## config.mk

```make
export PLATFORM = asap7
export DESIGN_NAME = rnn_seq_ctrl_flat
export DESIGN_NICKNAME = d
export VERILOG_FILES = /design/src/rtl/rnn_pkg.sv /design/src/rtl/rnn_seq_ctrl_if.sv /design/src/rtl/rnn_mac.sv /design/src/rtl/rnn_seq_ctrl.sv /design/src/flat_wrapper.sv
export SDC_FILE = /design/constraint.sdc
export NUM_CORES = 1
export LEC_CHECK = 0
export ABC_AREA = 1
export BUFFER_PORTS_ARGS = -buffer_cell BUFx2_ASAP7_75t_R
export CAP_MARGIN = 20
export CELL_PAD_IN_SITES_DETAIL_PLACEMENT = 1
export CELL_PAD_IN_SITES_GLOBAL_PLACEMENT = 2
export CORE_MARGIN = 2.5
export CORE_UTILIZATION = 40
export CORNER = TC
export CTS_BUF_LIST = BUFx8_ASAP7_75t_R
export DETAILED_ROUTE_END_ITERATION = 8
export PLACE_DENSITY_LB_ADDON = 0.1
export SYNTH_ARGS = -nofsm -noshare
export SYNTH_HDL_FRONTEND = slang
export SYNTH_SLANG_ARGS = --single-unit
```

## constraint.sdc

```tcl
# times in ps, capacitances in fF
create_clock -name clk -period 1200 [get_ports clk]
set_clock_uncertainty 5 [all_clocks]
set_input_delay 120 -clock clk [delete_from_list [all_inputs] [get_ports clk]]
set_output_delay 120 -clock clk [all_outputs]
set_load 1 [all_outputs]
```

## src/rtl/rnn_pkg.sv

```systemverilog
// Shared types, default sizes and arithmetic helpers for the RNN sequencer.
package rnn_pkg;

    localparam int RNN_W    = 16;
    localparam int RNN_IN0  = 2;
    localparam int RNN_H    = 4;
    localparam int RNN_FRAC = 0;

    typedef enum logic [2:0] {
        ST_IDLE,
        ST_ADDR,
        ST_MAC,
        ST_STORE,
        ST_DONE
    } state_t;

    // Index width for the larger of the two vector dimensions, never below 1 bit.
    function automatic int rnn_aw(input int a, input int b);
        int m;
        m = (a > b) ? a : b;
        return (m <= 1) ? 1 : $clog2(m);
    endfunction

    // Clamp a wide signed value into the signed range of a w-bit word.
    function automatic logic signed [63:0] sat_w(input logic signed [63:0] v, input int w);
        logic signed [63:0] hi;
        logic signed [63:0] lo;
        hi = (64'sd1 <<< (w - 1)) - 64'sd1;
        lo = -(64'sd1 <<< (w - 1));
        if (v > hi) begin
            return hi;
        end
        if (v < lo) begin
            return lo;
        end
        return v;
    endfunction

endpackage

```

## src/rtl/rnn_seq_ctrl_if.sv

```systemverilog
// Host control, storage read ports and h1 result port of the RNN sequencer.
interface rnn_seq_ctrl_if #(
    parameter int W  = rnn_pkg::RNN_W,
    parameter int AW = rnn_pkg::rnn_aw(rnn_pkg::RNN_IN0, rnn_pkg::RNN_H)
);

    // Control
    logic          start;
    logic          busy;
    logic          done;
    // Weight read port
    logic          w_sel;
    logic [AW-1:0] w_row;
    logic [AW-1:0] w_col;
    logic [W-1:0]  w_data;
    // Input vector read port
    logic [AW-1:0] x_idx;
    logic [W-1:0]  x_data;
    // Result read port
    logic [AW-1:0] h_idx;
    logic [W-1:0]  h_data;
    logic          h_valid;

    // Sequencer side
    modport slave (
        input  start, w_data, x_data, h_idx,
        output busy, done, w_sel, w_row, w_col, x_idx, h_data, h_valid
    );

    // Host and storage side
    modport master (
        output start, w_data, x_data, h_idx,
        input  busy, done, w_sel, w_row, w_col, x_idx, h_data, h_valid
    );

endinterface

```

## src/rtl/rnn_mac.sv

```systemverilog
// Signed multiply-accumulate with clear/enable and a shift-and-saturate output.
module rnn_mac
    import rnn_pkg::*;
#(
    parameter int W    = RNN_W,
    parameter int H    = RNN_H,
    parameter int FRAC = RNN_FRAC
) (
    input  logic                clk,
    input  logic                rst_n,
    input  logic                clr,
    input  logic                en,
    input  logic signed [W-1:0] a,
    input  logic signed [W-1:0] b,
    output logic signed [W-1:0] sat_out
);

    // Wide enough for H full-scale products plus sign, so the sum never wraps.
    localparam int ACC_W = 2 * W + $clog2(H) + 1;

    logic signed [2*W-1:0]   prod;
    logic signed [ACC_W-1:0] acc_d;
    logic signed [ACC_W-1:0] acc_q;
    logic signed [ACC_W-1:0] shifted;

    assign prod = a * b;

    // Next accumulator value: clear wins over accumulate.
    always_comb begin
        // NOTE: default assignment first, so no branch leaves acc_d unassigned and no latch is inferred.
        acc_d = acc_q;
        if (clr) begin
            acc_d = '0;
        end else if (en) begin
            acc_d = acc_q + ACC_W'(prod);
        end
    end

    // Accumulator register with synchronous reset.
    always_ff @(posedge clk) begin
        // NOTE: flops are written with <= so every register samples pre-edge values.
        if (!rst_n) begin
            acc_q <= '0;
        end else begin
            acc_q <= acc_d;
        end
    end

    // Scale down by the fractional bits, then clamp into a W-bit word.
    always_comb begin
        shifted = acc_q >>> FRAC;
        sat_out = W'(sat_w(64'(shifted), W));
    end

endmodule

```

## src/rtl/rnn_seq_ctrl.sv

```systemverilog
// Two-layer RNN sequencer: walks the shared MAC over x*W0 into h0, then h0*W1 into h1.
module rnn_seq_ctrl
    import rnn_pkg::*;
#(
    parameter int W    = RNN_W,
    parameter int IN0  = RNN_IN0,
    parameter int H    = RNN_H,
    parameter int FRAC = RNN_FRAC
) (
    input  logic          clk,
    input  logic          rst_n,
    rnn_seq_ctrl_if.slave bus
);

    localparam int AW = rnn_aw(IN0, H);
    localparam logic [AW-1:0] LAST_ROW0 = AW'(IN0 - 1);
    localparam logic [AW-1:0] LAST_ROW1 = AW'(H - 1);
    localparam logic [AW-1:0] LAST_COL  = AW'(H - 1);

    state_t        state_d, state_q;
    logic          layer_d, layer_q;
    logic [AW-1:0] row_d, row_q;
    logic [AW-1:0] col_d, col_q;
    logic          busy_d, busy_q;
    logic          done_d, done_q;
    logic          h_valid_d, h_valid_q;
    logic          w_sel_d, w_sel_q;
    logic [AW-1:0] w_row_d, w_row_q;
    logic [AW-1:0] w_col_d, w_col_q;
    logic [AW-1:0] x_idx_d, x_idx_q;
    logic [W-1:0]  op_d, op_q;
    logic [W-1:0]  h0_d [H];
    logic [W-1:0]  h0_q [H];
    logic [W-1:0]  h1_d [H];
    logic [W-1:0]  h1_q [H];

    logic                mac_clr;
    logic                mac_en;
    logic signed [W-1:0] operand;
    logic signed [W-1:0] mac_sat;
    logic [AW-1:0]       last_row;

    // Layer 0 multiplies by the input vector straight from storage; layer 1 by the latched h0 entry.
    assign operand  = layer_q ? op_q : bus.x_data;
    assign last_row = layer_q ? LAST_ROW1 : LAST_ROW0;

    rnn_mac #(
        .W    (W),
        .H    (H),
        .FRAC (FRAC)
    ) u_mac (
        .clk     (clk),
        .rst_n   (rst_n),
        .clr     (mac_clr),
        .en      (mac_en),
        .a       (operand),
        .b       (bus.w_data),
        .sat_out (mac_sat)
    );

    // Sequencer next-state: state, counters, registered outputs and result arrays.
    always_comb begin
        state_d   = state_q;
        layer_d   = layer_q;
        row_d     = row_q;
        col_d     = col_q;
        busy_d    = busy_q;
        done_d    = 1'b0;
        h_valid_d = h_valid_q;
        w_sel_d   = w_sel_q;
        w_row_d   = w_row_q;
        w_col_d   = w_col_q;
        x_idx_d   = x_idx_q;
        op_d      = op_q;
        h0_d      = h0_q;
        h1_d      = h1_q;
        mac_clr   = 1'b0;
        mac_en    = 1'b0;

        unique case (state_q)
            ST_IDLE: begin
                if (bus.start) begin
                    mac_clr   = 1'b1;
                    layer_d   = 1'b0;
                    row_d     = '0;
                    col_d     = '0;
                    h_valid_d = 1'b0;
                    busy_d    = 1'b1;
                    state_d   = ST_ADDR;
                end
            end
            ST_ADDR: begin
                if (layer_q) begin
                    op_d = h0_q[row_q];
                end
                state_d = ST_MAC;
            end
            ST_MAC: begin
                mac_en = 1'b1;
                if (row_q == last_row) begin
                    state_d = ST_STORE;
                end else begin
                    row_d   = row_q + 1'b1;
                    state_d = ST_ADDR;
                end
            end
            ST_STORE: begin
                mac_clr = 1'b1;
                row_d   = '0;
                if (!layer_q) begin
                    h0_d[col_q] = mac_sat;
                end else begin
                    h1_d[col_q] = mac_sat;
                end
                if (col_q != LAST_COL) begin
                    col_d   = col_q + 1'b1;
                    state_d = ST_ADDR;
                end else if (!layer_q) begin
                    layer_d = 1'b1;
                    col_d   = '0;
                    state_d = ST_ADDR;
                end else begin
                    done_d    = 1'b1;
                    h_valid_d = 1'b1;
                    state_d   = ST_DONE;
                end
            end
            ST_DONE: begin
                busy_d  = 1'b0;
                state_d = ST_IDLE;
            end
            default: begin
                state_d = ST_IDLE;
            end
        endcase

        // Addresses are loaded on entry to ADDR, so storage sees them during ADDR and answers in MAC.
        if (state_d == ST_ADDR) begin
            w_sel_d = layer_d;
            w_row_d = row_d;
            w_col_d = col_d;
            x_idx_d = row_d;
        end
    end

    // All sequencer state, including the h0/h1 result arrays.
    always_ff @(posedge clk) begin
        if (!rst_n) begin
            state_q   <= ST_IDLE;
            layer_q   <= 1'b0;
            row_q     <= '0;
            col_q     <= '0;
            busy_q    <= 1'b0;
            done_q    <= 1'b0;
            h_valid_q <= 1'b0;
            w_sel_q   <= 1'b0;
            w_row_q   <= '0;
            w_col_q   <= '0;
            x_idx_q   <= '0;
            op_q      <= '0;
            // NOTE: the result arrays are small flop banks that must read back as zero after reset, so they are reset like any other register.
            h0_q      <= '{default: '0};
            h1_q      <= '{default: '0};
        end else begin
            state_q   <= state_d;
            layer_q   <= layer_d;
            row_q     <= row_d;
            col_q     <= col_d;
            busy_q    <= busy_d;
            done_q    <= done_d;
            h_valid_q <= h_valid_d;
            w_sel_q   <= w_sel_d;
            w_row_q   <= w_row_d;
            w_col_q   <= w_col_d;
            x_idx_q   <= x_idx_d;
            op_q      <= op_d;
            h0_q      <= h0_d;
            h1_q      <= h1_d;
        end
    end

    // Combinational h1 read; indices beyond the hidden size read as zero.
    always_comb begin
        bus.h_data = '0;
        if (int'(bus.h_idx) < H) begin
            bus.h_data = h1_q[bus.h_idx];
        end
    end

    assign bus.busy    = busy_q;
    assign bus.done    = done_q;
    assign bus.h_valid = h_valid_q;
    assign bus.w_sel   = w_sel_q;
    assign bus.w_row   = w_row_q;
    assign bus.w_col   = w_col_q;
    assign bus.x_idx   = x_idx_q;

endmodule

```

## src/flat_wrapper.sv

```systemverilog
// flat-port wrapper written by rule: the top's interface ports become plain ports
module rnn_seq_ctrl_flat import rnn_pkg::*;
#(
    parameter int W    = RNN_W,
    parameter int IN0  = RNN_IN0,
    parameter int H    = RNN_H,
    parameter int FRAC = RNN_FRAC
)
  (clk, rst_n, bus_start, bus_w_data, bus_x_data, bus_h_idx, bus_busy, bus_done, bus_w_sel, bus_w_row, bus_w_col, bus_x_idx, bus_h_data, bus_h_valid);
  rnn_seq_ctrl_if #(.W(W), .AW((2))) bus_i ();
  input  logic clk;
  input  logic rst_n;
  input wire logic [$bits(bus_i.start)-1:0] bus_start;
  input wire logic [$bits(bus_i.w_data)-1:0] bus_w_data;
  input wire logic [$bits(bus_i.x_data)-1:0] bus_x_data;
  input wire logic [$bits(bus_i.h_idx)-1:0] bus_h_idx;
  output wire logic [$bits(bus_i.busy)-1:0] bus_busy;
  output wire logic [$bits(bus_i.done)-1:0] bus_done;
  output wire logic [$bits(bus_i.w_sel)-1:0] bus_w_sel;
  output wire logic [$bits(bus_i.w_row)-1:0] bus_w_row;
  output wire logic [$bits(bus_i.w_col)-1:0] bus_w_col;
  output wire logic [$bits(bus_i.x_idx)-1:0] bus_x_idx;
  output wire logic [$bits(bus_i.h_data)-1:0] bus_h_data;
  output wire logic [$bits(bus_i.h_valid)-1:0] bus_h_valid;
  assign bus_i.start = bus_start;
  assign bus_i.w_data = bus_w_data;
  assign bus_i.x_data = bus_x_data;
  assign bus_i.h_idx = bus_h_idx;
  assign bus_busy = bus_i.busy;
  assign bus_done = bus_i.done;
  assign bus_w_sel = bus_i.w_sel;
  assign bus_w_row = bus_i.w_row;
  assign bus_w_col = bus_i.w_col;
  assign bus_x_idx = bus_i.x_idx;
  assign bus_h_data = bus_i.h_data;
  assign bus_h_valid = bus_i.h_valid;
  rnn_seq_ctrl #(.W(W), .IN0(IN0), .H(H), .FRAC(FRAC)) u_core (.clk(clk), .rst_n(rst_n), .bus(bus_i));
endmodule
```

* Yosys cells after proc, flatten, opt, wreduce, memory -nomap -nowiden
Cells that the tools add are included.
Widths: inputs -> output; s select.
** Storage, ports and cells
- Bits in registers :: 195
- Input bits :: 37
- Logic and storage cells :: 101
** Operators by class
- $add $sub $neg :: 3
- Multiply operators :: 1
- Magnitude comparators :: 6
- Equal/unequal tests :: 10
- Muxes and demuxes :: 44
- Bitwise gates (word level) :: 6
- Reductions and logical operators :: 11
** Operator list (number)
- $mux 16 :: 10
- $bwmux 64 :: 2
- $bmux 16 s2 :: 2
- $add 35x32->35 :: 1
- $gt 35x16->1 const B :: 1
- $lt 35x16->1 const B :: 1
- $demux 16 s2 :: 1
- $mul 16x16->32 :: 1
- $mux 2 :: 7
- $mux 1 :: 12
- $pmux 3 s4 :: 1
- $ge 3x3->1 const B :: 3
- $mux 3 :: 3
- $not 2->3 :: 3
- $pmux 1 s2 :: 4
- $reduce_and 2->1 :: 4
- $eq 3x1->1 const B :: 2
- $eq 3x2->1 const B :: 2
- $ne 2x2->1 const B :: 3
- $pmux 2 s3 :: 1
- $add 2x1->2 const B :: 2
- $pmux 2 s2 :: 1
- $reduce_and 4->1 :: 1
- $reduce_bool 2->1 :: 2
- 9 further kinds :: 11

* Logic depth before layout (Yosys ltp)
Gate-level depths: netlist of the first run.
- Depth after elaboration :: 6
- Mapped depth :: 30
- Mapped depth without buffers :: 26

* By module
From an unflattened synthesis of the first run, not the netlist that was laid out.
** Unflattened totals
- Cell total of the unflattened synthesis :: 2724
- Area, all modules :: 307.405 um^2
** By module, submodules not included
- rnn_mac :: instances 1, cells an instance 1766, area each 187.353 um^2
- rnn_seq_ctrl :: instances 1, cells an instance 958, area each 120.052 um^2

* Least setup slack after synthesis of the first run
Ideal clock, no wire load.
- Path kind :: reg-to-reg
- From :: register u_core.layer_q
- To :: register u_core.u_mac.acc_q[34]
- Setup time :: 20.6 ps
- Arrival :: 1012.3 ps
- Slack :: 162.1 ps
- Cell stages (with the launch flop) :: 25
- Path buffers :: 3
- Clock period less this slack :: 1037.9 ps
- Cell sequence :: DFFHQNx1 > BUFx12f > BUFx3 > NOR2x1 > AOI21x1 > BUFx3 > INVx1 > NAND2x1 > NOR2x1 > AND2x2 > AOI21x1 > AO21x1 > FAx1 > FAx1 > FAx1 > INVx1 > FAx1 > XOR2x2 > AND2x2 > AOI21x1 > NOR2x1 > OR3x1 > AOI21x1 > OR2x2 > AOI21x1
** On the way
- Cells in the longest elaborated chain, start to end :: 3
** RTL lines
- start: declaration :: RTL line rnn_seq_ctrl.sv:21 : logic layer_d, layer_q;
- start signal: assignment :: RTL line rnn_seq_ctrl.sv:166 : layer_q <= layer_d;
- $mux 16 :: RTL line rnn_seq_ctrl.sv:44 : assign operand = layer_q ? op_q : bus.x_data;
- $mul 16x16->32 :: RTL line rnn_mac.sv:26 : assign prod = a * b;
- $add 35x32->35 :: RTL line rnn_mac.sv:35 : acc_d = acc_q + ACC_W'(prod);
- end signal: assignment :: RTL line rnn_mac.sv:43 : acc_q <= '0;
- end signal: assignment :: RTL line rnn_mac.sv:45 : acc_q <= acc_d;
- end: declaration :: RTL line rnn_mac.sv:23 : logic signed [ACC_W-1:0] acc_q;
Every way passes these cells.
A chain may end at the register's enable or synchronous reset.

* Worst setup path in the final report of the first run
Ends and elaborated chain as after synthesis.

==> metrics, run 1 <==
max-cap viol count=0; flop-to-flop setup slack=98 ps; Post-Syn Instances=2,555; number of diodes=0; fraction of layout cells with a size suffix above 1=18.2%; synthesized area=293 um^2; vias in the first global route=20,300; CTS Root Cell=BUFx8; crit path max fanout=19; Hold Vio Cnt, Final=0; RSZ-0062 raised after global routing=no; final wirelength=7.71 mm; CTS tree=done; Synth Area per Inst=0.115 um^2; hold buffers post-CTS=0; violated checks=slew limit; first-pass GRT wire length=11.8 mm; Worst-Skew Late Latency=71 ps; Setup crit end=u_core.u_mac.acc_q[34]; worst reg2reg startpoint=u_core.layer_q; post-CTS setup buffer count=0; DIE WIDTH=32.1 um; setup_tns=0 ps; GRT Residual Overflow=0; DP HPWL=6.21 mm; post-synthesis xor/xnor area fraction=8.48%; WL M3=4.20 mm; M2 Wirelength=2.96 mm; Util after Layout=42.0%; worst slack on hold paths=47.2 ps; area added between synthesis and finish=3.21%; Final setup viols=0; clk sinks=195; die area=1030 um^2; fin. max-slew vios=26; Initial Util=40.7%; GP Congestion=0.569; PostCTS Resize Cnt=0; Slew @ Worst Pin=332 ps; WL per Instance=2.76 um; HP Class=reg2reg; initial drt markers=331; FF+latch count, synth=195; ys async rst share=0%; Die Y=32.1 um; Critical Path AT=1153 ps; post-synthesis adder-cell area fraction=20.1%; port bufs=62; result of the run=finished, violations left; clock slew at reported path FFs=21 ps; crit path capture type=register; htree depth=4; Setup WS pre-CTS=72.1 ps; vias post-DR=20,100; syn nets=2,878; Most used DFF post-synth=DFFHQNx1; part of the Yosys area used for sequential elements=19.4%; Synth Warn #=1; dominant combinational cell family by area after synthesis=compound AO/OA/AOI/OAI gates; Compound-Gate Fraction of Synth Area=23.8%; max_slew headroom=-3.71%; final worst slack=98.5 ps; CP startpoint=u_core.layer_q; clock buffer count from CTS=17; drc violations=0; Clock Path Buffers=2; Core Area=722 um^2; CP Data Required Time=1251 ps; simple-gate share of the synthesized area=16.6%; pin count of the biggest net entering global routing=118; Startpoint Class=register; length of the first detailed-routing pass in iterations=3; fmax=0.908 GHz; distinct cell type count after synthesis=38; R2R depth=22; GRT Total Usage=9.07%; Routed Antenna Nets=0; Worst R2R End=u_core.u_mac.acc_q[34]; vias per inst=7.20; Final period util=91.8%; I/O pin cnt=63; Critical Setup Path Class=reg2reg; Net count, final=2,855; Rows=99; DR WL M4=433 um; min cycle time layout=1102 ps
-- Yosys cell counts (2+ instances only) --
| library cell | n | share of area [%] |
|---|---|---|
| AND2x2 | 104 | 3.1 |
| AND2x4 | 2 | 0.099 |
| AND3x1 | 31 | 0.92 |
| AND4x1 | 3 | 0.10 |
| AND5x1 | 3 | 0.12 |
| AO21x1 | 367 | 11 |
| AO221x1 | 2 | 0.099 |
| AO32x1 | 8 | 0.32 |
| AOI211x1 | 17 | 1.0 |
| AOI21x1 | 204 | 8.1 |
| BUFx2 | 129 | 3.2 |
| BUFx3 | 2 | 0.060 |
| DFFHQNx1 | 195 | 19 |
| FAx1 | 286 | 20 |
| INVx1 | 544 | 8.1 |
| INVx2 | 5 | 0.099 |
| MAJx2 | 5 | 0.22 |
| NAND2x1 | 131 | 3.9 |
| NAND2x2 | 5 | 0.25 |
| NOR2x1 | 244 | 7.3 |
| NOR2x2 | 4 | 0.20 |
| NOR3x1 | 2 | 0.11 |
| OA211x2 | 2 | 0.080 |
| OA21x2 | 49 | 1.7 |
| OAI21x1 | 34 | 1.4 |
| OR2x2 | 6 | 0.18 |
| OR3x1 | 4 | 0.12 |
| OR4x1 | 4 | 0.14 |
| OR5x1 | 2 | 0.080 |
| XNOR2x2 | 16 | 0.87 |
| XOR2x1 | 2 | 0.12 |
| XOR2x2 | 137 | 7.5 |
-- state kept, by name (all words and copies together), names as in the netlist --
name                flops
u_core.bus.w_col        2
u_core.bus.w_sel        1
u_core.h1_q            64
u_core.col_q            2
u_core.h0_q            64
u_core.bus.done         1
u_core.bus.busy         1
u_core.bus.h_valid      1
u_core.row_q            2
u_core.bus.x_idx        2
u_core.op_q            16
u_core.layer_q          1
u_core.u_mac.acc_q     35
u_core.state_q          3
-- area by class of cell --
class / instances / area (um^2)
fill: 4761 / 419
clock inverter: 13 / 1.60
inverter: 550 / 24.2
multi-input combinational: 1678 / 203
timing repair buffer: 90 / 7.03
tap: 248 / 7.23
sequential: 195 / 56.9
clock buffer: 19 / 3.32
-- placed cells by master (no fill, tap or decap), types with 16 or more instances in the layout --
cell type	count
INVx1	542
AO21x1	367
FAx1	286
NOR2x1	244
AOI21x1	204
DFFHQNx1	194
XOR2x2	137
NAND2x1	131
AND2x2	104
BUFx2	62
OA21x2	49
OAI21x1	34
AND3x1	31
BUFx3	27
BUFx8	19
AOI211x1	17
XNOR2x2	16
-- logic make-up (layout without fill, tap and decap cells) --
| logic type | count (synthesis) | after routing |
|---|---|---|
| and+or+nand+nor | 545 | 545 |
| xor gates and xnor gates | 155 | 155 |
| buffers and inverters | 682 | 672 |
| DFF | 195 | 195 |
| adders and majority gates | 291 | 291 |
| AOI/OAI and AO/OA | 687 | 687 |
-- stage by stage --
step,std cells,area [um^2]
after floorplan,2555,293
after global placement,2761,298
after detailed placement,2761,298
after CTS,2793,303
after global routing,2793,303
final,2793,303
-- worst max-delay path: stages (launching register included) --
cell and delay, ps:
DFFHQNx2 103, NOR2x1 31, AOI21x1 39, BUFx3 46, NOR2x1 27, XNOR2x2 36
NOR2x1 10, AO21x1 43, INVx1 27, FAx1 39, FAx1 205, FAx1 120
FAx1 64, INVx1 22, FAx1 72, XOR2x2 47, AO21x1 30, AOI21x1 22
NOR2x1 14, OR3x1 31, AOI21x1 18, AOI21x1 13, AOI21x1 15
-- per-layer routing --
| metal | part of all wire, % | GRT usage (%) | up-vias |
|---|---|---|---|
| M2 | 38 | 20.0 | 12200 |
| M1 | - | - | 7175 |
| M4 | 5.6 | 1.75 | 63 |
| M6 | 0 | 0 | 0 |
| M5 | 1.5 | 1.21 | 0 |
| M7 | 0 | 0 | - |
| M3 | 55 | 20.5 | 724 |
-- worst min path at each step --
stage,startpoint,to,slack [ps],cells after the start
after detailed placement,u_core.h0_q[15],u_core.h0_q[15],48,1
after floorplan,u_core.h0_q[15],u_core.h0_q[15],45,1
after global routing,u_core.h0_q[15],u_core.h0_q[15],50,1
final,u_core.h0_q[15],u_core.h0_q[15],47,1
after CTS,u_core.h0_q[15],u_core.h0_q[15],48,1
after global placement,u_core.h0_q[15],u_core.h0_q[15],47,1
Power of run 1 is not shown: default switching activity piles up to over one toggle a cycle in this logic, so the estimate is an artifact.
==> inputs of run 2 (changes only) <==
--- a/config.mk
+++ b/config.mk
@@ -7,13 +7,11 @@
 export LEC_CHECK = 0
 export ABC_AREA = 1
 export BUFFER_PORTS_ARGS = -buffer_cell BUFx2_ASAP7_75t_R
-export CAP_MARGIN = 20
 export CELL_PAD_IN_SITES_DETAIL_PLACEMENT = 1
 export CELL_PAD_IN_SITES_GLOBAL_PLACEMENT = 2
 export CORE_MARGIN = 2.5
-export CORE_UTILIZATION = 40
+export CORE_UTILIZATION = 41
 export CORNER = TC
-export CTS_BUF_LIST = BUFx8_ASAP7_75t_R
 export DETAILED_ROUTE_END_ITERATION = 8
 export PLACE_DENSITY_LB_ADDON = 0.1
 export SYNTH_ARGS = -nofsm -noshare
==> run 2 against run 1 <==
The run now ends clean. Sequential share of layout area fell by 0.16 points. Worst setup slack worse by 27 ps. Fmax down 2.4%. Die area decreased by 2.1%. Via count shrank 0.45%. Final area up 0.86%. Critical path depth did not move. Clock-buffer cell count grew 4. Global-route usage rose by 0.15 points. Largest cell class unchanged.
==> metrics, run 2 (synthesis results as in run 1) <==
result of the run=finished, final reports clean; RSZ-0062 raised after global routing=no; area added between synthesis and finish=4.09%; WL M3=4.07 mm; Worst-Skew Late Latency=86 ps; Startpoint Class=register; pin count of the biggest net entering global routing=79; clk sinks=195; final wirelength=7.66 mm; max-cap viol count=0; worst slack on hold paths=47.6 ps; vias post-DR=20,000; port bufs=62; WP buf/inv=3; FILL cells=4,702; CP Data Required Time=1259 ps; most common cell after layout, fill and taps aside=INVx1; length of the first detailed-routing pass in iterations=4; placed inst area=298 um^2; DIE WIDTH=31.7 um; PostCTS Resize Cnt=0; Routed Antenna Nets=0; area of the multi-input gates=203 um^2; setup_tns=0 ps; DR WL M4=411 um; vias in the first global route=19,900; initial drt markers=346; WL per Instance=2.75 um; CTS tree=done; vias per inst=7.18; most frequent cells in the layout=INVx1, AO21x1, FAx1; CP peak stage delay=197 ps; DP HPWL=6.15 mm; max_slew headroom=11.1%; Top Registers=u_core.h0_q (64), u_core.h1_q (64), u_core.u_mac.acc_q (35); post-CTS setup buffer count=0; GP Congestion=0.574; CTS Root Cell=BUFx8; M2 Wirelength=3.03 mm; min cycle time layout=1129 ps; die area=1010 um^2; crit path max fanout=24; slowest stage cell on the critical path=FAx1; critical-path cell list=NOR2x1 > AOI21x1 > BUFx3 > NOR2x1 > XNOR2x2 > NOR2x1 > AO21x1 > INVx1 > FAx1 > FAx1 > FAx1 > FAx1 > INVx1 > FAx1 > XOR2x2 > AO21x1 > AOI21x1 > NOR2x1 > OR3x1 > AOI21x1 > AOI21x1 > AOI21x1; Critical Path AT=1187 ps; Seq. cell area=56.9 um^2; number of diodes=0; final worst slack=71.3 ps; HP Class=reg2reg; Clock Path Buffers=2; clock slew at reported path FFs=16 ps; GRT Total Usage=9.22%; GRT Residual Overflow=0; Rows=98; fmax=0.886 GHz; Finished Cell Area=305 um^2; Final setup viols=0; clock buffer count from CTS=17; hold buffers post-CTS=0; CP top delay family=adder cells; I/O pin cnt=63; Final period util=94.1%; fraction of layout cells with a size suffix above 1=18.1%; drc violations=0; Core Area=706 um^2; Critical Setup Path Class=reg2reg; first-pass GRT wire length=11.6 mm; Hold Vio Cnt, Final=0; Net count, final=2,855; Setup WS pre-CTS=66.7 ps; Die Y=31.7 um; Initial Util=41.6%; crit path capture type=register; flop-to-flop setup slack=71 ps; htree depth=4; fin. max-slew vios=0; Slew @ Worst Pin=285 ps
run 2: cell count changes in the layout (fill, tap and decap cells not counted), moves of 2 or more:
| cell | previous run | this run |
|---|---|---|
| BUFx4f | 0 | 3 |
| BUFx8 | 19 | 1 |
| BUFx16f | 0 | 16 |
| INVx4 | 3 | 0 |
| INVx8 | 3 | 0 |
| INVx2 | 8 | 6 |
| INVx3 | 2 | 4 |
| BUFx10 | 0 | 2 |
run 2: final timing paths:
kind | startpoint | end | cells past startpoint
hold / removal | u_core.h0_q[15] | u_core.h0_q[15] | 1
setup / recovery | u_core.layer_q | u_core.u_mac.acc_q[34] | 22
setup reg to reg | u_core.layer_q | u_core.u_mac.acc_q[34] | 22
hold reg to reg | u_core.h0_q[15] | u_core.h0_q[15] | 1
run 2: metal layers:
metal	vias up	GRT usage (%)	part of all wire [%]
M5	0	1.53	1.9
M2	12100	21.1	40
M4	87	1.30	5.4
M1	7175	-	-
M6	0	0	0
M7	-	0	0
M3	700	20.3	53
run 2: worst register-to-register path, stage delays in order (launching register included):
cell	delay [ps]
DFFHQNx2	124
NOR2x1	41
AOI21x1	38
BUFx3	48
NOR2x1	32
XNOR2x2	36
NOR2x1	12
AO21x1	43
INVx1	29
FAx1	39
FAx1	198
FAx1	117
FAx1	62
INVx1	23
FAx1	73
XOR2x2	48
AO21x1	30
AOI21x1	22
NOR2x1	14
OR3x1	31
AOI21x1	18
AOI21x1	14
AOI21x1	15
run 2: final cells by class:
cell class	count	area share [%]
Clock buffer	23	2.13
Clock inverter	7	0.372
Inverter	550	7.93
Multi-Input combinational cell	1678	66.3
Sequential cell	195	18.6
Tap cell	246	2.35
Timing Repair Buffer	90	2.28
run 2: through the flow:
stage          util, %  std cells
6_report          43.3       2789
5_1_grt           43.3       2789
4_1_cts           43.3       2789
3_5_place_dp      42.2       2759
3_3_place_gp      42.2       2759
2_1_floorplan        -       2555
Power of run 2 is left out for the same reason.
